Note: the PDK is modified. The flow below ran on IHP SG13G2 with a modified .lib file, in which the cells' delays, pin capacitances and power were randomly rescaled. The results are therefore not those of the original IHP SG13G2. The other PDK files (.lef, .gds, wire RC) are unchanged.

$ cat src/rtl/reg_writeback.sv
// reg_writeback: write-side front end for the register file.
// Merges single-cycle ALU results and buffered load results onto the single
// register-file write port. The ALU always has priority. A buffered load is
// "killed" when a younger ALU write targets the same register. A killed load
// stays in the buffer and is drained one per cycle without being written.
//
// Ports:
//   clk, rst                      clock, synchronous active-high reset
//   aluValid/aluNum/aluData       ALU result, always accepted
//   memValid/memReady             load-result handshake
//   memNum/memData                load destination and data
//   wrData/wrNum/regWrite         registered register-file write port
//   pendingMask                   per-register flag for live buffered loads
//   fifoCount                     buffer occupancy, counting live and dead entries
module reg_writeback #(
    parameter int DATA_WIDTH    = 32,
    parameter int REG_NUM_WIDTH = 3,
    parameter int FIFO_DEPTH    = 4
) (
    input  logic                            clk,
    input  logic                            rst,
    input  logic                            aluValid,
    input  logic [REG_NUM_WIDTH-1:0]        aluNum,
    input  logic [DATA_WIDTH-1:0]           aluData,
    input  logic                            memValid,
    output logic                            memReady,
    input  logic [REG_NUM_WIDTH-1:0]        memNum,
    input  logic [DATA_WIDTH-1:0]           memData,
    output logic [DATA_WIDTH-1:0]           wrData,
    output logic [REG_NUM_WIDTH-1:0]        wrNum,
    output logic                            regWrite,
    output logic [(1<<REG_NUM_WIDTH)-1:0]   pendingMask,
    output logic [$clog2(FIFO_DEPTH):0]     fifoCount
);

    localparam int PTR_W = $clog2(FIFO_DEPTH);
    localparam int CNT_W = PTR_W + 1;
    localparam logic [CNT_W-1:0] FULL_CNT = CNT_W'(FIFO_DEPTH);

    logic [REG_NUM_WIDTH-1:0] num_q  [FIFO_DEPTH];
    logic [REG_NUM_WIDTH-1:0] num_d  [FIFO_DEPTH];
    logic [DATA_WIDTH-1:0]    data_q [FIFO_DEPTH];
    logic [DATA_WIDTH-1:0]    data_d [FIFO_DEPTH];
    logic [FIFO_DEPTH-1:0]    live_q, live_d;
    logic [PTR_W-1:0]         rd_ptr_q, rd_ptr_d;
    logic [PTR_W-1:0]         wr_ptr_q, wr_ptr_d;
    logic [CNT_W-1:0]         count_q, count_d;
    logic [DATA_WIDTH-1:0]    wr_data_q, wr_data_d;
    logic [REG_NUM_WIDTH-1:0] wr_num_q, wr_num_d;
    logic                     reg_write_q, reg_write_d;

    logic alu_hit, fifo_empty, head_live, pop_live, pop_dead, pop;
    logic accept, push;

    assign memReady  = !rst && (count_q != FULL_CNT);
    assign fifoCount = count_q;
    assign wrData    = wr_data_q;
    assign wrNum     = wr_num_q;
    assign regWrite  = reg_write_q;

    always_comb begin
        alu_hit    = aluValid && (aluNum != '0);
        fifo_empty = (count_q == '0);
        head_live  = !fifo_empty && live_q[rd_ptr_q];
        // A dead head leaves regardless of ALU traffic; a live head waits for an idle ALU.
        pop_dead   = !fifo_empty && !live_q[rd_ptr_q];
        pop_live   = head_live && !alu_hit;
        pop        = pop_live || pop_dead;
        accept     = memValid && memReady;
        // r0 loads complete the handshake but never occupy an entry.
        push       = accept && (memNum != '0);
    end

    always_comb begin
        num_d  = num_q;
        data_d = data_q;
        for (int i = 0; i < FIFO_DEPTH; i++) begin
            live_d[i] = live_q[i] && !(alu_hit && (num_q[i] == aluNum));
        end
        // Clearing live on pop keeps free slots out of pendingMask.
        if (pop) begin
            live_d[rd_ptr_q] = 1'b0;
        end
        if (push) begin
            num_d[wr_ptr_q]  = memNum;
            data_d[wr_ptr_q] = memData;
            live_d[wr_ptr_q] = !(alu_hit && (memNum == aluNum));
        end

        rd_ptr_d = pop  ? rd_ptr_q + PTR_W'(1) : rd_ptr_q;
        wr_ptr_d = push ? wr_ptr_q + PTR_W'(1) : wr_ptr_q;
        case ({push, pop})
            2'b10:   count_d = count_q + CNT_W'(1);
            2'b01:   count_d = count_q - CNT_W'(1);
            default: count_d = count_q;
        endcase

        wr_data_d   = wr_data_q;
        wr_num_d    = wr_num_q;
        reg_write_d = 1'b0;
        if (alu_hit) begin
            wr_data_d   = aluData;
            wr_num_d    = aluNum;
            reg_write_d = 1'b1;
        end else if (pop_live) begin
            wr_data_d   = data_q[rd_ptr_q];
            wr_num_d    = num_q[rd_ptr_q];
            reg_write_d = 1'b1;
        end
    end

    always_comb begin
        pendingMask = '0;
        for (int i = 0; i < FIFO_DEPTH; i++) begin
            if (live_q[i]) begin
                pendingMask[num_q[i]] = 1'b1;
            end
        end
        pendingMask[0] = 1'b0;
    end

    always_ff @(posedge clk) begin
        if (rst) begin
            for (int i = 0; i < FIFO_DEPTH; i++) begin
                num_q[i]  <= '0;
                data_q[i] <= '0;
            end
            live_q      <= '0;
            rd_ptr_q    <= '0;
            wr_ptr_q    <= '0;
            count_q     <= '0;
            wr_data_q   <= '0;
            wr_num_q    <= '0;
            reg_write_q <= 1'b0;
        end else begin
            for (int i = 0; i < FIFO_DEPTH; i++) begin
                num_q[i]  <= num_d[i];
                data_q[i] <= data_d[i];
            end
            live_q      <= live_d;
            rd_ptr_q    <= rd_ptr_d;
            wr_ptr_q    <= wr_ptr_d;
            count_q     <= count_d;
            wr_data_q   <= wr_data_d;
            wr_num_q    <= wr_num_d;
            reg_write_q <= reg_write_d;
        end
    end

endmodule

$ cat config.mk
export PLATFORM = ihp-sg13g2
export DESIGN_NAME = reg_writeback
export DESIGN_NICKNAME = d
export VERILOG_FILES = /design/src/rtl/reg_writeback.sv
export SDC_FILE = /design/constraint.sdc
export NUM_CORES = 1
export LEC_CHECK = 0
export ABC_AREA = 1
export BUFFER_PORTS_ARGS = -buffer_cell sg13g2_buf_2
export CAP_MARGIN = 0
export CORE_ASPECT_RATIO = 1.1
export CORE_MARGIN = 20
export CORE_UTILIZATION = 40
export DETAILED_ROUTE_END_ITERATION = 8
export LIB_FILES = /design/modified/sg13g2_stdcell_typ_1p20V_25C.lib
export PLACE_DENSITY = 0.57
export SLEW_MARGIN = 15
export SYNTH_ARGS = -nofsm -noshare
export SYNTH_HDL_FRONTEND = slang
export SYNTH_SLANG_ARGS = --single-unit
export TNS_END_PERCENT = 30
$ cat constraint.sdc
create_clock -name clk -period 1.7 [get_ports clk]
set_input_delay 0 -clock clk [delete_from_list [all_inputs] [get_ports clk]]
set_output_delay 0 -clock clk [all_outputs]
set_load 0.05 [all_outputs]
$ cat ihp-sg13g2_excerpts/config.mk
# Some lines of ihp-sg13g2/config.mk
# A value set with ?= is a default, which the design's own settings replace.
export DONT_USE_CELLS += \
sg13g2_lgcp_1 \
sg13g2_sighold \
sg13g2_slgcp_1 \
sg13g2_dfrbp_2
export CORE_MARGIN ?= 17.5
export PLACE_DENSITY ?= 0.65
export MIN_ROUTING_LAYER    ?= Metal2
export MAX_ROUTING_LAYER    ?= Metal5
$ cat ihp-sg13g2_excerpts/tech.lef
# Some lines of ihp-sg13g2/lef/sg13g2_tech.lef
LAYER Metal1
  TYPE ROUTING ;
  DIRECTION HORIZONTAL ;
  PITCH 0.42 ;
  WIDTH 0.16 ;
END Metal1
LAYER Metal2
  TYPE ROUTING ;
  DIRECTION VERTICAL ;
  PITCH 0.48 ;
  WIDTH 0.20 ;
END Metal2
LAYER Metal3
  TYPE ROUTING ;
  DIRECTION HORIZONTAL ;
  PITCH 0.42 ;
  WIDTH 0.20 ;
END Metal3
LAYER Metal4
  TYPE ROUTING ;
  DIRECTION VERTICAL ;
  PITCH 0.48 ;
  WIDTH 0.20 ;
END Metal4
LAYER Metal5
  TYPE ROUTING ;
  DIRECTION HORIZONTAL ;
  PITCH 0.42 ;
  WIDTH 0.20 ;
END Metal5
# Some lines of ihp-sg13g2/lef/sg13g2_stdcell.lef
SITE CoreSite
  CLASS CORE ;
  SIZE 0.48 BY 3.78 ;
END CoreSite
$ cat ihp-sg13g2_excerpts/setRC.tcl
# Some lines of ihp-sg13g2/setRC.tcl
# Resistance in kohm and capacitance in pF, per um of wire. Final timing uses extracted values instead.
set_layer_rc -layer Metal2 -resistance 2.53519E-03 -capacitance 1.69121E-04
set_layer_rc -layer Metal3 -resistance 1.54329E-03 -capacitance 1.82832E-04
set_layer_rc -layer Metal4 -resistance 6.31424E-04 -capacitance 1.66454E-04
set_layer_rc -layer Metal5 -resistance 6.84051E-04 -capacitance 8.57431E-05
set_wire_rc -signal -resistance 2.07259E-03 -capacitance 1.73072E-04
set_wire_rc -clock -resistance 2.48603E-03 -capacitance 1.44812E-04
$ cat ihp-sg13g2_excerpts/modified/cells.lib
/* modified .lib: these are not the original PDK's values */
/* Excerpt of the modified library that the flow read. Cells: for some kinds of gate, the type with
   the most total area after synthesis of the first run. It also covers part of the worst setup path
   after synthesis of the first run. Some of that path's arcs have their delay table, with only the
   index points near the path's slews and loads. Where several tables fit an arc's edges, the
   slowest sets its delay; tables that set no delay on this path are left out. Further tables are
   examples, with their first few index points only. Other cells, attributes and tables are omitted.
   */
/* /design/modified/sg13g2_stdcell_typ_1p20V_25C.lib (modified) */
library (sg13g2_stdcell_typ_1p20V_25C) {
  delay_model : table_lookup;
  capacitive_load_unit (1,pf);
  leakage_power_unit : "1pW";
  time_unit : "1ns";
  voltage_unit : "1V";
  input_threshold_pct_fall : 50;
  input_threshold_pct_rise : 50;
  nom_voltage : 1.2;
  output_threshold_pct_fall : 50;
  output_threshold_pct_rise : 50;
  slew_lower_threshold_pct_fall : 20;
  slew_lower_threshold_pct_rise : 20;
  slew_upper_threshold_pct_fall : 80;
  slew_upper_threshold_pct_rise : 80;
  power_lut_template (POWER_7x7ds1) {
    variable_1 : input_transition_time;
    variable_2 : total_output_net_capacitance;
  }
  lu_table_template (TIMING_DELAY_7x7ds1) {
    variable_1 : input_net_transition;
    variable_2 : total_output_net_capacitance;
  }
  power_lut_template (passive_POWER_7x1ds1) {
    variable_1 : input_transition_time;
  }
  cell (sg13g2_a21oi_1) {
    area : 9.072;
    cell_leakage_power : 109.898;
    pin (Y) {
      direction : "output";
      function : "!((A1*A2)+B1)";
      timing () {
        related_pin : "A1";
        timing_sense : negative_unate;
        timing_type : combinational;
        cell_fall (TIMING_DELAY_7x7ds1) {
          index_1 ("0.0186, 0.0966");
          index_2 ("0.001, 0.0234");
          values ( \
            "0.0260616, 0.0886228", \
            "0.0452975, 0.116349" \
          );
        }
      }
      internal_power () {
        related_pin : "B1";
        rise_power (POWER_7x7ds1) {
          index_1 ("0.0186, 0.0966, 0.174");
          index_2 ("0.001, 0.0234, 0.039");
          values ( \
            "0.00156539, 0.00187772, 0.00184891", \
            "0.0015239, 0.00170401, 0.00173753", \
            "0.0016314, 0.00165057, 0.00169211" \
          );
        }
      }
    }
    pin (A1) {
      direction : "input";
      capacitance : 0.00424963;
    }
    pin (A2) {
      direction : "input";
      capacitance : 0.00429978;
    }
    pin (B1) {
      direction : "input";
      capacitance : 0.00405839;
    }
  }
  cell (sg13g2_buf_8) {
    area : 23.5872;
    cell_leakage_power : 526.444;
    pin (X) {
      direction : "output";
      function : "A";
      timing () {
        related_pin : "A";
        timing_sense : positive_unate;
        timing_type : combinational;
        cell_rise (TIMING_DELAY_7x7ds1) {
          index_1 ("0.0966, 0.174");
          index_2 ("0.001, 0.1872");
          values ( \
            "0.0618278, 0.110679", \
            "0.0780622, 0.128209" \
          );
        }
      }
    }
    pin (A) {
      direction : "input";
      capacitance : 0.00899407;
    }
  }
  cell (sg13g2_dfrbpq_1) {
    area : 48.9888;
    cell_leakage_power : 342.046;
    pin (Q) {
      direction : "output";
      function : "IQ";
      timing () {
        related_pin : "CLK";
        timing_sense : non_unate;
        timing_type : rising_edge;
        cell_rise (TIMING_DELAY_7x7ds1) {
          index_1 ("0.0186, 0.0966");
          index_2 ("0.039, 0.0648, 0.108");
          values ( \
            "0.304603, 0.387253, 0.524727", \
            "0.348604, 0.430843, 0.568407" \
          );
        }
      }
    }
    pin (CLK) {
      direction : "input";
      capacitance : 0.00321283;
      internal_power () {
        rise_power (passive_POWER_7x1ds1) {
          index_1 ("0.0186, 0.0966, 0.174");
          values ( \
            "0.00839557, 0.00810198, 0.00812204" \
          );
        }
      }
    }
    pin (D) {
      direction : "input";
      capacitance : 0.00164676;
    }
    pin (RESET_B) {
      direction : "input";
      capacitance : 0.00590053;
    }
    ff (IQ,IQN) {
      clear : "RESET_B'";
      clocked_on : "CLK";
      next_state : "D";
    }
  }
  cell (sg13g2_inv_1) {
    area : 5.4432;
    cell_leakage_power : 81.2741;
    pin (Y) {
      direction : "output";
      function : "!(A)";
    }
    pin (A) {
      direction : "input";
      capacitance : 0.00295347;
    }
  }
  cell (sg13g2_inv_4) {
    area : 10.8864;
    pin (Y) {
      direction : "output";
      function : "!(A)";
      timing () {
        related_pin : "A";
        timing_sense : negative_unate;
        timing_type : combinational;
        cell_rise (TIMING_DELAY_7x7ds1) {
          index_1 ("0.0186, 0.0966");
          index_2 ("0.001, 0.0936");
          values ( \
            "0.0137022, 0.0692159", \
            "0.0254741, 0.103996" \
          );
        }
      }
    }
    pin (A) {
      direction : "input";
      capacitance : 0.0115577;
    }
  }
  cell (sg13g2_nand2_2) {
    area : 10.8864;
    pin (Y) {
      direction : "output";
      function : "!(A*B)";
      timing () {
        related_pin : "B";
        timing_sense : negative_unate;
        timing_type : combinational;
        cell_fall (TIMING_DELAY_7x7ds1) {
          index_1 ("0.174, 0.3294");
          index_2 ("0.001, 0.0468");
          values ( \
            "0.0488011, 0.139175", \
            "0.060332, 0.174916" \
          );
        }
      }
    }
    pin (A) {
      direction : "input";
      capacitance : 0.00626261;
    }
    pin (B) {
      direction : "input";
      capacitance : 0.00639871;
    }
  }
  cell (sg13g2_nand3_1) {
    area : 9.072;
    cell_leakage_power : 115.084;
    pin (Y) {
      direction : "output";
      function : "!(A*B*C)";
    }
    pin (A) {
      direction : "input";
      capacitance : 0.00322534;
    }
    pin (B) {
      direction : "input";
      capacitance : 0.00337063;
    }
    pin (C) {
      direction : "input";
      capacitance : 0.00333667;
    }
  }
  cell (sg13g2_nor2_1) {
    area : 7.2576;
    cell_leakage_power : 107.801;
    pin (Y) {
      direction : "output";
      function : "!(A+B)";
    }
    pin (A) {
      direction : "input";
      capacitance : 0.0044698;
    }
    pin (B) {
      direction : "input";
      capacitance : 0.00429102;
    }
  }
  cell (sg13g2_nor2_2) {
    area : 10.8864;
    pin (Y) {
      direction : "output";
      function : "!(A+B)";
      timing () {
        related_pin : "A";
        timing_sense : negative_unate;
        timing_type : combinational;
        cell_fall (TIMING_DELAY_7x7ds1) {
          index_1 ("0.0966, 0.174, 0.3294");
          index_2 ("0.001, 0.0234, 0.039");
          values ( \
            "0.0308006, 0.0579386, 0.0716247", \
            "0.039746, 0.0754664, 0.0926623", \
            "0.0517512, 0.101139, 0.123944" \
          );
        }
      }
    }
    pin (A) {
      direction : "input";
      capacitance : 0.00853088;
    }
    pin (B) {
      direction : "input";
      capacitance : 0.00823835;
    }
  }
  cell (sg13g2_o21ai_1) {
    area : 9.072;
    cell_leakage_power : 89.9144;
    pin (Y) {
      direction : "output";
      function : "!((A1+A2)*B1)";
      timing () {
        related_pin : "B1";
        timing_sense : negative_unate;
        timing_type : combinational;
        when : "(!A1 * A2)";
        cell_rise (TIMING_DELAY_7x7ds1) {
          index_1 ("0.0186, 0.0966");
          index_2 ("0.001, 0.0234");
          values ( \
            "0.0204448, 0.0810131", \
            "0.0389938, 0.11486" \
          );
        }
      }
      internal_power () {
        related_pin : "B1";
        rise_power (POWER_7x7ds1) {
          index_1 ("0.0186, 0.0966, 0.174");
          index_2 ("0.001, 0.0234, 0.039");
          values ( \
            "0.00157079, 0.00204713, 0.00204006", \
            "0.00142854, 0.00182821, 0.00186435", \
            "0.00156606, 0.00169404, 0.00182051" \
          );
        }
      }
    }
    pin (A1) {
      direction : "input";
      capacitance : 0.00397843;
    }
    pin (A2) {
      direction : "input";
      capacitance : 0.00394191;
    }
    pin (B1) {
      direction : "input";
      capacitance : 0.00378736;
    }
  }
  cell (sg13g2_tiehi) {
    area : 7.2576;
    cell_leakage_power : 62.7114;
    pin (L_HI) {
      direction : "output";
      function : "1";
    }
  }
  cell (sg13g2_xor2_1) {
    area : 14.5152;
    cell_leakage_power : 133.068;
    pin (X) {
      direction : "output";
      function : "(A^B)";
      timing () {
        related_pin : "A";
        timing_sense : non_unate;
        timing_type : combinational;
        cell_rise (TIMING_DELAY_7x7ds1) {
          index_1 ("0.0186, 0.0966");
          index_2 ("0.001, 0.0234, 0.039");
          values ( \
            "0.038172, 0.123934, 0.182671", \
            "0.0567707, 0.145449, 0.204378" \
          );
        }
      }
    }
    pin (A) {
      direction : "input";
      capacitance : 0.00821574;
    }
    pin (B) {
      direction : "input";
      capacitance : 0.00734392;
    }
  }
}
(results with the modified .lib)
Yosys cells after proc, flatten, opt, wreduce, memory -nomap -nowiden
Index checks and enable logic that the tools add are counted.

Bits in registers: 187. Bits of input ports: 74. Output and inout port bits: 48. Logic and storage cells: 127.

$add $sub $neg: 4. Order comparisons: 15. Eq/ne operators: 8. Mux-type cells: 40. Bitwise operators: 7. Reduce and logical (&&, ||, !) cells: 38.

Operator list (number): 32-bit two-way mux (5); 128-bit bitwise mux (1); 32-bit binary-select mux with 2-bit select (1); 32-bit demux with 2-bit select (1); 8-bit two-way mux (4); 8-bit OR (3); 1-bit logical AND (23); 3-bit by 4-bit less-than comparator with 1-bit output (second input constant) (4); 3-bit equality test (5); 3-bit two-way mux (5); 12-bit bitwise mux (1); 1-bit demux with 3-bit select (4); 3-bit by 1-bit >= comparator with 1-bit output (second input constant) (4); 1-bit logical NOT (9); 1-bit two-way mux (9); 4-bit two-way mux (2); 3-bit binary-select mux with 2-bit select (1); 3-bit demux with 2-bit select (1); 3-bit >= comparator (second input constant) (2); 2-bit by 3-bit less-than comparator with 1-bit output (second input constant) (2); 2-bit NOT with 3-bit output (2); 3-bit case mux with 2 select lines (1); 3-bit nonzero test (2); 2-bit by 1-bit adder with 2-bit output (second input constant) (2); 15 further kinds (18).

Logic depth before layout (Yosys ltp)
Gate-level depths: netlist of the first run.

Word-level depth: 11. Gate-level depth with buffers: 13. Gate-level depth less buffers: 11.

Worst setup path before layout of the first run
Ideal clock, no wire load.

Path kind: flip-flop to flip-flop. Start: register count_q[0] (netlist: fifoCount[0]). End: register live_q[3]. Library setup time: 0.138 ns. Arrival time: 1.081 ns. Data required time: 1.562 ns. Setup slack: 0.482 ns. Stages on the path, launching flop included: 11. Path buffers: 1. Period minus slack after synthesis: 1.218 ns. Cells stage by stage: dfrbpq_1 > nor2_2 > a21oi_2 > nand2_2 > inv_4 > nand2_2 > nor2_2 > buf_8 > nor2_1 > o21ai_1 > a21oi_1.

Elaborated cells between the ends (all ways): 13. Classes of those cells: eq/ne: 1; mux: 3; reduce/logical: 9.

RTL lines: start, declared (line 47) `logic [CNT_W-1:0] count_q, count_d;`; start signal, assigned (line 143) `count_q <= count_d;`; 3-bit != test (line 55) `assign memReady = !rst && (count_q != FULL_CNT);`; 1-bit logical AND (line 55); named net memReady (line 26) `output logic memReady,`; 1-bit logical AND (line 69) `accept = memValid && memReady;`; 1-bit logical AND (line 71) `push = accept && (memNum != '0);`; 4-bit two-way mux (line 84) `if (push) begin`; end signal, assigned (line 140) `live_q <= live_d;`; end, declared (line 44) `logic [FIFO_DEPTH-1:0] live_q, live_d;`.

The timed path passes the listed nets, and every way through them passes these cells. A chain may end at the register's enable or synchronous reset.

Worst setup path after layout of the first run
Start: register rd_ptr_q[1]. End: register wr_num_q[0] (netlist: wrNum[0]).

Word-level cells in the longest chain between the ends: 6. Elaborated cells between the ends (all ways): 11. Classes of those cells: mux: 7; bitwise: 1; reduce/logical: 3.

Ends and longest elaborated chain: start, declared (line 45) `logic [PTR_W-1:0] rd_ptr_q, rd_ptr_d;`; start signal, assigned (line 141) `rd_ptr_q <= rd_ptr_d;`; 2-bit NOT with 3-bit output (not written as such) (line 107) `wr_num_d = num_q[rd_ptr_q];`; 3-bit binary-select mux with 2-bit select (line 107); 3-bit two-way mux (not written as such) (2 in series) (line 107); 3-bit two-way mux (line 105) `end else if (pop_live) begin`; 3-bit two-way mux (line 101) `if (alu_hit) begin`; end signal, assigned (line 145) `wr_num_q <= wr_num_d;`; end, declared (line 49) `logic [REG_NUM_WIDTH-1:0] wr_num_q, wr_num_d;`.

Several ways; a longest one is shown, not always the timed one. The select of a mux whose other input is x is not followed.

Use of the excerpt's cells after synthesis of the first run
Instances and area: dfrbpq_1 (number 187, area of all instances 9160.9 µm²); o21ai_1 (number 213, area of all instances 1932.3 µm²); a21oi_1 (number 185, area of all instances 1678.3 µm²); inv_1 (number 149, area of all instances 811.0 µm²); buf_8 (number 18, area of all instances 424.6 µm²); nand3_1 (number 45, area of all instances 408.2 µm²); xor2_1 (number 9, area of all instances 130.6 µm²); nor2_1 (number 13, area of all instances 94.3 µm²); inv_4 (number 3, area of all instances 32.7 µm²); nand2_2 (number 2, area of all instances 21.8 µm²); nor2_2 (number 2, area of all instances 21.8 µm²); tiehi (number 1, area of all instances 7.3 µm²); other types (16) (number 249, area of all instances 2406.8 µm²); all cells (number 1076, area of all instances 17130.7 µm²).

Slew, load and delay along the worst setup path after synthesis of the first run
Ideal clock, no wire load.

Path kind: flip-flop to flip-flop. Clock arrival at the launching flip-flop: 0.0000 ns.

Arc by arc: dfrbpq_1 (timing arc CLK -> Q, edges rise -> rise, input slew 0.0000 ns, fanout 4, load capacitance 0.0648 pF, arc delay 0.3767 ns); nor2_2 (timing arc A -> Y, edges rise -> fall, input slew 0.3092 ns, fanout 4, load capacitance 0.0192 pF, arc delay 0.0890 ns); a21oi_2 (timing arc A1 -> Y, edges fall -> rise, input slew 0.0619 ns, fanout 2, load capacitance 0.0567 pF, arc delay 0.1486 ns); nand2_2 (timing arc B -> Y, edges rise -> fall, input slew 0.1783 ns, fanout 4, load capacitance 0.0258 pF, arc delay 0.0985 ns); inv_4 (timing arc A -> Y, edges fall -> rise, input slew 0.0710 ns, fanout 6, load capacitance 0.0242 pF, arc delay 0.0394 ns); nand2_2 (timing arc A -> Y, edges rise -> fall, input slew 0.0335 ns, fanout 2, load capacitance 0.0138 pF, arc delay 0.0420 ns); nor2_2 (timing arc B -> Y, edges fall -> rise, input slew 0.0398 ns, fanout 5, load capacitance 0.0483 pF, arc delay 0.1144 ns); buf_8 (timing arc A -> X, edges rise -> rise, input slew 0.1350 ns, fanout 10, load capacitance 0.0568 pF, arc delay 0.0847 ns); nor2_1 (timing arc B -> Y, edges rise -> fall, input slew 0.0303 ns, fanout 1, load capacitance 0.0037 pF, arc delay 0.0200 ns); o21ai_1 (timing arc B1 -> Y, edges fall -> rise, input slew 0.0149 ns, fanout 1, load capacitance 0.0042 pF, arc delay 0.0282 ns); a21oi_1 (timing arc A1 -> Y, edges rise -> fall, input slew 0.0632 ns, fanout 1, load capacitance 0.0017 pF, arc delay 0.0391 ns).

Arrival time: 1.0805 ns. Data required time: 1.5622 ns. Setup slack: 0.4817 ns.

(results with the modified .lib)
==> results of run 1 <==
-- state kept, by name, summed over array words and instances, names as in the netlist --
| signal | count |
|---|---|
| wrData | 32 |
| rd_ptr_q | 2 |
| num_q | 12 |
| data_q | 128 |
| live_q | 4 |
| regWrite | 1 |
| fifoCount | 3 |
| wrNum | 3 |
| wr_ptr_q | 2 |
-- critical path, stage by stage, from the launching register on --
cell and delay (ns):
dfrbpq_1 0.27, nor2_1 0.36, buf_1 0.13, a22oi_1 0.05, nand2_1 0.05, a221oi_1 0.04
dlygate4sd3_1 0.26, nor2_1 0.03
-- layer usage --
layer | GRT usage [%] | share of wire (%) | up-vias
Metal1 | - | - | 4567
Metal2 | 19.8 | 54 | 3800
Metal3 | 12.6 | 44 | 155
Metal4 | 0.0284 | 2.3 | 2
Metal5 | 0 | 0.0082 | -
-- cells in the final DEF (no fill, tap or decap), drive strengths merged, types with 2 or more instances in the layout --
cell and count:
nand2 30, xnor2 8, nand4 30, dfrbpq 187
nor4 2, buf 304, a22oi 71, nor2 15
a21oi 187, xor2 9, nand3 45, dlygate4sd3 69
nor2b 7, nor3 5, o21ai 213, inv 163
tiehi 187
-- path summary, 6_finish.rpt --
check                                         startpoint                  endpoint  slack (ns)  cells after the start
worst max-delay path            rd_ptr_q[1]$_SDFFE_PP0P_     wrNum[0]$_SDFFE_PP0P_        0.38                      7
worst min-delay path                                 rst  wr_ptr_q[0]$_SDFFE_PP0P_        0.02                      6
worst max register to register  rd_ptr_q[1]$_SDFFE_PP0P_     wrNum[0]$_SDFFE_PP0P_        0.38                      7
worst min register to register  data_q[115]$_SDFFE_PP0P_  data_q[115]$_SDFFE_PP0P_        0.30                      2
-- cells by family after synthesis --
logic type | count (synthesis) | share of synthesized area (%)
AO/OA/AOI/OAI | 473 | 25.9
buffers and inverters | 262 | 12.0
flip-flops | 187 | 53.5
AND/OR/NAND/NOR | 135 | 7.10
XOR/XNOR | 17 | 1.44
other | 2 | 0.0847
-- repair_timing --
| action | CTS | global route |
|---|---|---|
| endpoints found under the hold margin | 174 | 0 |
| setup buffers | 0 | 0 |
| hold buffers | 69 | 0 |
-- through the flow --
| step | setup WS [ns] | instance area (um^2) | util, % | std cells |
|---|---|---|---|---|
| after global routing | 0.286 | 22100 | 53.0 | 1536 |
| after floorplan | 0.482 | 18500 | - | 1262 |
| after CTS | 0.402 | 22100 | 53.0 | 1536 |
| after global placement | 0.472 | 19400 | 46.6 | 1413 |
| final | 0.379 | 22100 | 53.0 | 1536 |
| after detailed placement | 0.443 | 19400 | 46.6 | 1413 |
-- Yosys cell counts (13+ instances only) --
cell | count | share of area, %
a21oi_1 | 185 | 9.8
a22oi_1 | 71 | 4.5
buf_2 | 26 | 1.4
nor2_1 | 13 | 0.55
dfrbpq_1 | 187 | 53
nand2_1 | 28 | 1.2
inv_1 | 149 | 4.7
o21ai_1 | 213 | 11
nand4_1 | 30 | 1.9
buf_8 | 18 | 2.5
nand3_1 | 45 | 2.4
buf_1 | 50 | 2.1
-- power groups by stage --
stage,clock network (mW),logic [mW],registers (mW)
after floorplan,0,0.970,5.12
after global placement,0,1.63,4.96
after detailed placement,0,1.64,4.96
after CTS,3.20,1.71,4.94
after global routing,3.38,1.90,4.96
final,3.14,1.70,4.94
-- final cells by class --
cell class | count | area (um^2)
clock buffers | 49 | 1500
clock inverters | 5 | 27.2
repair buffers | 324 | 3230
fillers | 2391 | 19600
inverters | 158 | 887
tie cells | 188 | 1360
flip-flops and latches | 187 | 9160
multi-input cells | 625 | 5900
==> impl_results.md, run 1 <==
* Height of the die at 257 um
* Layout area overhead at 28.8%
* Tap cells at 0
* GRT overflow at 0
* First-pass GRT wire length at 57100 um
* WL final at 36700 um
* Diodes inserted at 0
* Root Buffer: buf_8
* Sequential Power Share at 50.5%
* Post-Synthesis Cell Area at 17100 um^2
* Achievable frequency at 757 MHz
* Drt initial violations at 396
* Hold slack final at 0.0239 ns
* RSZ-0062 raised after global routing: no
* Final Wtd Congestion at 0.500
* Setup TNS at 0 ns
* P_int at 6.80 mW
* Rel. slew slack at 82.5%
* DR vias at 8524
* Routed Antenna Nets at 0
* Total CTS buffers at 49
* Crit path kind: register to register
* Tot Pwr at 9.77 mW
* Clock power frac at 32.1%
* # clock sinks at 187
* Avg Vias per Cell at 5.55
* CTS HTree Levels at 5
* Wire length on Metal2 at 19700 um
* Arrival @ worst endpoint at 1.42 ns
* Post-cts sizing count at 0
* Port-buffer cells at 120
* Share of layout cells above drive strength 1 at 12.8%
* Synth unique cells at 28
* Total die area at 61000 um^2
* Initial Util at 41.1%
* Net switching power figure at 2.97 mW
* Synthesized instance count at 1076
* Final setup fails at 0
* Worst Skew at 0.00340 ns
* Peak supply drop at 11.4 mV
* Max-cap violation count at 0
* Combinational power share at 17.4%
* PwrDens at 443 nW/um^2
* Peak fanout along the critical path at 8
* WP data required at 1.80 ns
* Final Net Count at 1607
* Initial antenna violation count at 0
* Metal4 wire len at 859 um
* Core Footprint at 41700 um^2
* Max-slew violations at 0
* Slew @ Worst Pin at 0.439 ns
* # IOs at 122
* Die width at 237 um
* WL Metal3 at 16200 um
* Per-cell routed wire length at 23.9 um
* FF+latch count, synth at 187
* Failing checks: max-fanout violations
* Seq/Total Area, Yosys at 53.5%
* Max-fanout violation count at 1
* Status: finished, violations left
* DRC at 0
* Clock-pin transition on the worst setup and hold timing paths at 0.02 ns
* DRT Pass-1 Iters at 7
* Vias in the first global route at 8687
* Switching part of the total at 30.4%
* # rows at 56
* Largest net degree at the start of global routing at 17
* GR Util All Layers at 7.95%
* Max clock buf depth at 3
* Avg Cell Area, Syn at 15.9 um^2
* Hold/Removal Path Class: input port to register
* Clk Latency, worst-skew pair at 0.24 ns
* Warnings, synthesis at 1
* CP startpoint kind: register
* Leakage Power at 1370 nW
* Final hold violations at 0
* CP endpoint kind: register
* Post-DP HPWL at 27900 um
* Final min period at 1.32 ns
* Crit share post-route at 77.7%
* CTS tree: built
* Synth Flop Type: dfrbpq_1
No activity file was read; power rests on OpenSTA's default activity.
==> inputs of run 2 (changes only) <==
- clock period: 1.7 -> 1.25 ns (I/O delays scaled with it)
(results with the modified .lib)
==> impl_results.md, run 2 (synthesized netlist as in run 1, its figures left out) <==
* Slew @ Worst Pin at 0.213 ns (-0.226 ns)
* Leakage Power at 1350 nW (-1.6%)
* Hold slack final at 0.0254 ns (+0.00150 ns)
* GR Util All Layers at 8.20% (+0.25 points)
* Reg with most FFs: data_q
* Port-buffer cells at 120 (unchanged)
* Core Footprint at 41700 um^2 (unchanged)
* Failing checks: max-fanout violations
* Non-filler instance count after layout at 1553 (+1.1%)
* Clk Latency, worst-skew pair at 0.24 ns (about the same)
* PwrDens at 596 nW/um^2 (+35%)
* CTS HTree Levels at 5 (unchanged)
* # Post-CTS Setup Buffers at 0 (unchanged)
* Worst Skew at 0.00368 ns (+0.000277 ns)
* CP startpoint kind: register
* RSZ-0062 raised after global routing: no
* Finished Core Util at 53.7% (+0.71 points)
* Total CTS buffers at 49 (unchanged)
* Wire length on Metal2 at 20700 um (+5.4%)
* Arrival @ worst endpoint at 1.20 ns (-0.22 ns)
* DRT Pass-1 Iters at 4 (-3)
* Max-slew violations at 0 (unchanged)
* Hold/Removal Path Class: input port to register
* # rows at 56 (unchanged)
* Number of fillers in the final layout at 2393 (+0.084%)
* Commonest non-fill, non-tap cell in the layout: o21ai_1
* Avg Vias per Cell at 5.52 (-0.48%)
* Placed inst area at 19700 um^2 (+1.5%)
* Crit path kind: register to register
* Rel. slew slack at 91.5% (+9.0 points)
* Peak supply drop at 16.2 mV (+42%)
* DRC at 0 (unchanged)
* Layout area overhead at 30.6%
* WP data required at 1.35 ns (-0.45 ns)
* Final Wtd Congestion at 0.497 (-0.58%)
* GRT overflow at 0 (unchanged)
* CTS tree: built
* Post-DP HPWL at 28500 um (+2.1%)
* Final hold violations at 0 (unchanged)
* Height of the die at 257 um (unchanged)
* Setup TNS at 0 ns (unchanged)
* Diodes inserted at 0 (unchanged)
* DR vias at 8577 (+0.62%)
* Most frequent cells in the layout: o21ai_1 (213), tiehi (187), a21oi_1 (185), dfrbpq_1 (185), inv_1 (154)
* Initial antenna violation count at 0 (unchanged)
* Die width at 237 um (unchanged)
* Final min period at 1.10 ns (-0.217 ns)
* Root Buffer: buf_8
* Max-cap violation count at 0 (unchanged)
* Final setup fails at 0 (unchanged)
* Clock-pin transition on the worst setup and hold timing paths at 0.02 ns (about the same)
* WL Metal3 at 16400 um (+0.98%)
* Share of layout cells above drive strength 1 at 14.7% (+1.9 points)
* Crit share post-route at 88.3% (+11 points)
* Largest register FFs at 128 (unchanged)
* Largest net degree at the start of global routing at 17 (unchanged)
* Metal4 wire len at 641 um (-25%)
* Achievable frequency at 906 MHz (+20%)
* # clock sinks at 187 (unchanged)
* Vias in the first global route at 8870 (+2.1%)
* Tap cells at 0 (unchanged)
* DP Cell Count at 1430 (+1.2%)
* Per-cell routed wire length at 24.3 um (+1.7%)
* Initial Util at 41.1% (unchanged)
* Finished Cell Area at 22400 um^2 (+1.3%)
* Drt initial violations at 355 (-10%)
* Peak fanout along the critical path at 8 (unchanged)
* Max-fanout violation count at 1 (unchanged)
* # IOs at 122 (unchanged)
* Final Net Count at 1624 (+1.1%)
* WL final at 37800 um (+2.8%)
* Total die area at 61000 um^2 (unchanged)
* Routed Antenna Nets at 0 (unchanged)
* First-pass GRT wire length at 58600 um (+2.6%)
* Max clock buf depth at 3 (unchanged)
* CP endpoint kind: register
* Status: finished, violations left
## run 2: cell types whose count changed in the layout (fill, tap and decap cells not counted), sizes merged
cell / delta
buf: +17
## run 2: worst max-delay path, cell delays in order, from the launching register on
cell,delay (ns)
dfrbpq_1,0.26
nor2_2,0.06
a21oi_2,0.05
nand2_2,0.08
inv_4,0.05
nand2_2,0.05
inv_2,0.04
nand2_2,0.08
buf_2,0.08
buf_1,0.10
o21ai_1,0.09
a21oi_1,0.03
## run 2: metrics by stage
stage | setup slack (ns) | total power [mW]
2_1_floorplan | 0.0317 | 8.28
4_1_cts | 0.0659 | 13.4
3_3_place_gp | 0.119 | 9.02
5_1_grt | 0.0278 | 14.0
3_5_place_dp | 0.0753 | 9.04
6_report | 0.146 | 13.3
## run 2: where the power goes
part / internal [mW] / total (mW) / switching (mW)
registers: 6.54 / 6.72 / 0.185
logic: 0.519 / 2.36 / 1.84
clock network: 2.24 / 4.26 / 2.01
## run 2: area by class of cell
cell class / count / area, um^2 / area share (%)
Sequential cell: 187 / 9160 / 41.0
Clock buffer: 49 / 1500 / 6.72
Multi-Input combinational cell: 625 / 5910 / 26.4
Inverter: 158 / 887 / 3.97
Timing Repair Buffer: 341 / 3520 / 15.7
Tie cell: 188 / 1360 / 6.10
Clock inverter: 5 / 27.2 / 0.122
## run 2: per-layer routing
metal | vias up | global-route usage (%) | share of wire (%)
Metal1 | 4613 | - | -
Metal2 | 3835 | 20.3 | 55
Metal3 | 125 | 13.2 | 43
Metal4 | 4 | 0 | 1.7
Metal5 | - | 0 | 0.087
## run 2: path summary, 6_finish.rpt
| kind | end | slack, ns | cells after the start | start |
|---|---|---|---|---|
| worst min-delay path | wrNum[2]$_SDFFE_PP0P_ | 0.03 | 5 | aluNum[2] |
| worst max-delay path | data_q[72]$_SDFFE_PP0P_ | 0.15 | 11 | fifoCount[0]$_SDFFE_PP0P_ |
| worst max register to register | data_q[72]$_SDFFE_PP0P_ | 0.15 | 11 | fifoCount[0]$_SDFFE_PP0P_ |
| worst min register to register | data_q[75]$_SDFFE_PP0P_ | 0.30 | 2 | data_q[75]$_SDFFE_PP0P_ |
## run 2: what timing repair did
item | CTS | global route
endpoints found under the setup margin | 0 | 5
hold buffers | 69 | 0
endpoints found under the hold margin | 175 | 0
gates resized for setup | 0 | 3
==> inputs of run 3 (changes only) <==
- CELL_PAD_IN_SITES_DETAIL_PLACEMENT: unset -> 1
- CELL_PAD_IN_SITES_GLOBAL_PLACEMENT: unset -> 1
- PLACE_DENSITY: 0.57 -> 0.69
(results with the modified .lib)
==> impl_results.md, run 3 (synthesized netlist as in run 1, its figures left out) <==
* # IOs at 122 (unchanged)
* Placed inst area at 19700 um^2 (about the same)
* Failing checks: max-fanout violations
* Post-DP HPWL at 30600 um (+7.6%)
* Tap cells at 0 (unchanged)
* GR Util All Layers at 8.85% (+0.64 points)
* Slew @ Worst Pin at 0.313 ns (+0.0998 ns)
* Number of fillers in the final layout at 2865 (+20%)
* Worst Skew at 0.00673 ns (+0.00305 ns)
* Hold/Removal Path Class: input port to register
* Status: finished, violations left
* Crit share post-route at 89.5% (+1.2 points)
* Max clock buf depth at 3 (unchanged)
* Final min period at 1.12 ns (+0.0147 ns)
* Per-cell routed wire length at 26.2 um (+7.9%)
* Commonest non-fill, non-tap cell in the layout: o21ai_1
* # clock sinks at 187 (unchanged)
* CTS HTree Levels at 5 (unchanged)
* WL final at 40600 um (+7.6%)
* CP startpoint kind: register
* Port-buffer cells at 120 (unchanged)
* Share of layout cells above drive strength 1 at 14.7% (+0.038 points)
* Final hold violations at 0 (unchanged)
* DRC at 0 (unchanged)
* Drt initial violations at 413 (+16%)
* Rel. slew slack at 87.5% (-4.0 points)
* Final Wtd Congestion at 0.488 (-1.8%)
* Crit path kind: register to register
* Largest register FFs at 128 (unchanged)
* Routed Antenna Nets at 0 (unchanged)
* PwrDens at 601 nW/um^2 (+0.76%)
* Peak fanout along the critical path at 7 (-1)
* DRT Pass-1 Iters at 4 (unchanged)
* Max-slew violations at 0 (unchanged)
* Initial antenna violation count at 0 (unchanged)
* Final setup fails at 0 (unchanged)
* Max-cap violation count at 0 (unchanged)
* Final Net Count at 1620 (-0.25%)
* WP data required at 1.35 ns (about the same)
* Arrival @ worst endpoint at 1.22 ns (+0.02 ns)
* CP endpoint kind: register
* Diodes inserted at 0 (unchanged)
* Clk Latency, worst-skew pair at 0.24 ns (about the same)
* Vias in the first global route at 9406 (+6.0%)
* Initial Util at 41.1% (unchanged)
* Finished Cell Area at 22400 um^2 (about the same)
* Total CTS buffers at 49 (unchanged)
* # rows at 56 (unchanged)
* Setup TNS at 0 ns (unchanged)
* CTS tree: built
* Most frequent cells in the layout: o21ai_1 (213), tiehi (187), a21oi_1 (185), dfrbpq_1 (183), inv_1 (154)
* Layout area overhead at 30.5% (about the same)
* Max-fanout violation count at 1 (unchanged)
* Core Footprint at 41700 um^2 (unchanged)
* Die width at 237 um (unchanged)
* Total die area at 61000 um^2 (unchanged)
* Leakage Power at 1200 nW (-11%)
* Largest net degree at the start of global routing at 17 (unchanged)
* Reg with most FFs: data_q
* Root Buffer: buf_8
* RSZ-0062 raised after global routing: no
* DR vias at 8675 (+1.1%)
* GRT overflow at 0 (unchanged)
* Peak supply drop at 13.2 mV (-19%)
* First-pass GRT wire length at 63500 um (+8.4%)
* Clock-pin transition on the worst setup and hold timing paths at 0.02 ns (about the same)
* Avg Vias per Cell at 5.60 (+1.4%)
* Achievable frequency at 894 MHz (-1.3%)
* Height of the die at 257 um (unchanged)
-- run 3: cell count changes in the layout (fill, tap and decap cells not counted) --
| cell | previous run | this run |
|---|---|---|
| nand2_2 | 3 | 2 |
| buf_1 | 111 | 108 |
| nand2_1 | 27 | 28 |
| buf_4 | 12 | 14 |
| dfrbpq_1 | 185 | 183 |
| buf_2 | 145 | 141 |
| buf_8 | 37 | 38 |
| dfrbpq_2 | 2 | 4 |
-- run 3: layout make-up --
| class | count | area [um^2] | area share (%) |
|---|---|---|---|
| multi-input cells | 625 | 5900 | 26.4 |
| clock buffers | 49 | 1500 | 6.73 |
| inverters | 158 | 887 | 3.97 |
| flip-flops and latches | 187 | 9170 | 41.0 |
| tie cells | 188 | 1360 | 6.10 |
| clock inverters | 5 | 27.2 | 0.122 |
| repair buffers | 337 | 3510 | 15.7 |
-- run 3: final timing paths --
kind | to | startpoint | slack, ns | cells past startpoint
setup / recovery | wrData[24]$_SDFFE_PP0P_ | rd_ptr_q[1]$_SDFFE_PP0P_ | 0.13 | 7
hold / removal | wrData[11]$_SDFFE_PP0P_ | aluData[11] | 0.01 | 3
setup reg to reg | wrData[24]$_SDFFE_PP0P_ | rd_ptr_q[1]$_SDFFE_PP0P_ | 0.13 | 7
hold reg to reg | data_q[78]$_SDFFE_PP0P_ | data_q[78]$_SDFFE_PP0P_ | 0.30 | 2
-- run 3: through the flow --
step,setup WS [ns],power (mW),hold slack [ns],std cells,utilization [%]
after floorplan,0.0317,8.28,0.0887,1262,-
after global placement,0.118,9.04,0.153,1425,47.3
after detailed placement,0.0960,9.09,0.155,1425,47.3
after CTS,0.0614,13.5,0.00251,1548,53.6
after global routing,0.0244,14.1,0.00112,1549,53.7
final,0.131,13.4,0.0144,1549,53.7
-- run 3: critical path, cell delays in order (launching register included) --
cell,delay (ns)
dfrbpq_2,0.25
nor2_1,0.26
buf_2,0.15
buf_1,0.11
a22oi_1,0.07
nand3_1,0.04
o21ai_1,0.04
a21oi_1,0.05
-- run 3: what timing repair did --
item / CTS / global route
setup buffers: 0 / 1
setup endpoints to repair: 0 / 22
hold buffers: 69 / 0
endpoints found under the hold margin: 174 / 0
resized for setup: 0 / 4
-- run 3: per-layer routing --
metal / global-route usage (%) / vias up / wire length [um]
Metal1: - / 4611 / -
Metal2: 22.5 / 3979 / 23100
Metal3: 13.7 / 85 / 17000
Metal4: 0.0782 / 0 / 497
Metal5: 0 / - / 0
-- run 3: power by group --
group | internal, mW | switching (mW)
combinational | 0.528 | 1.89
clock | 2.24 | 2.04
sequential | 6.54 | 0.190
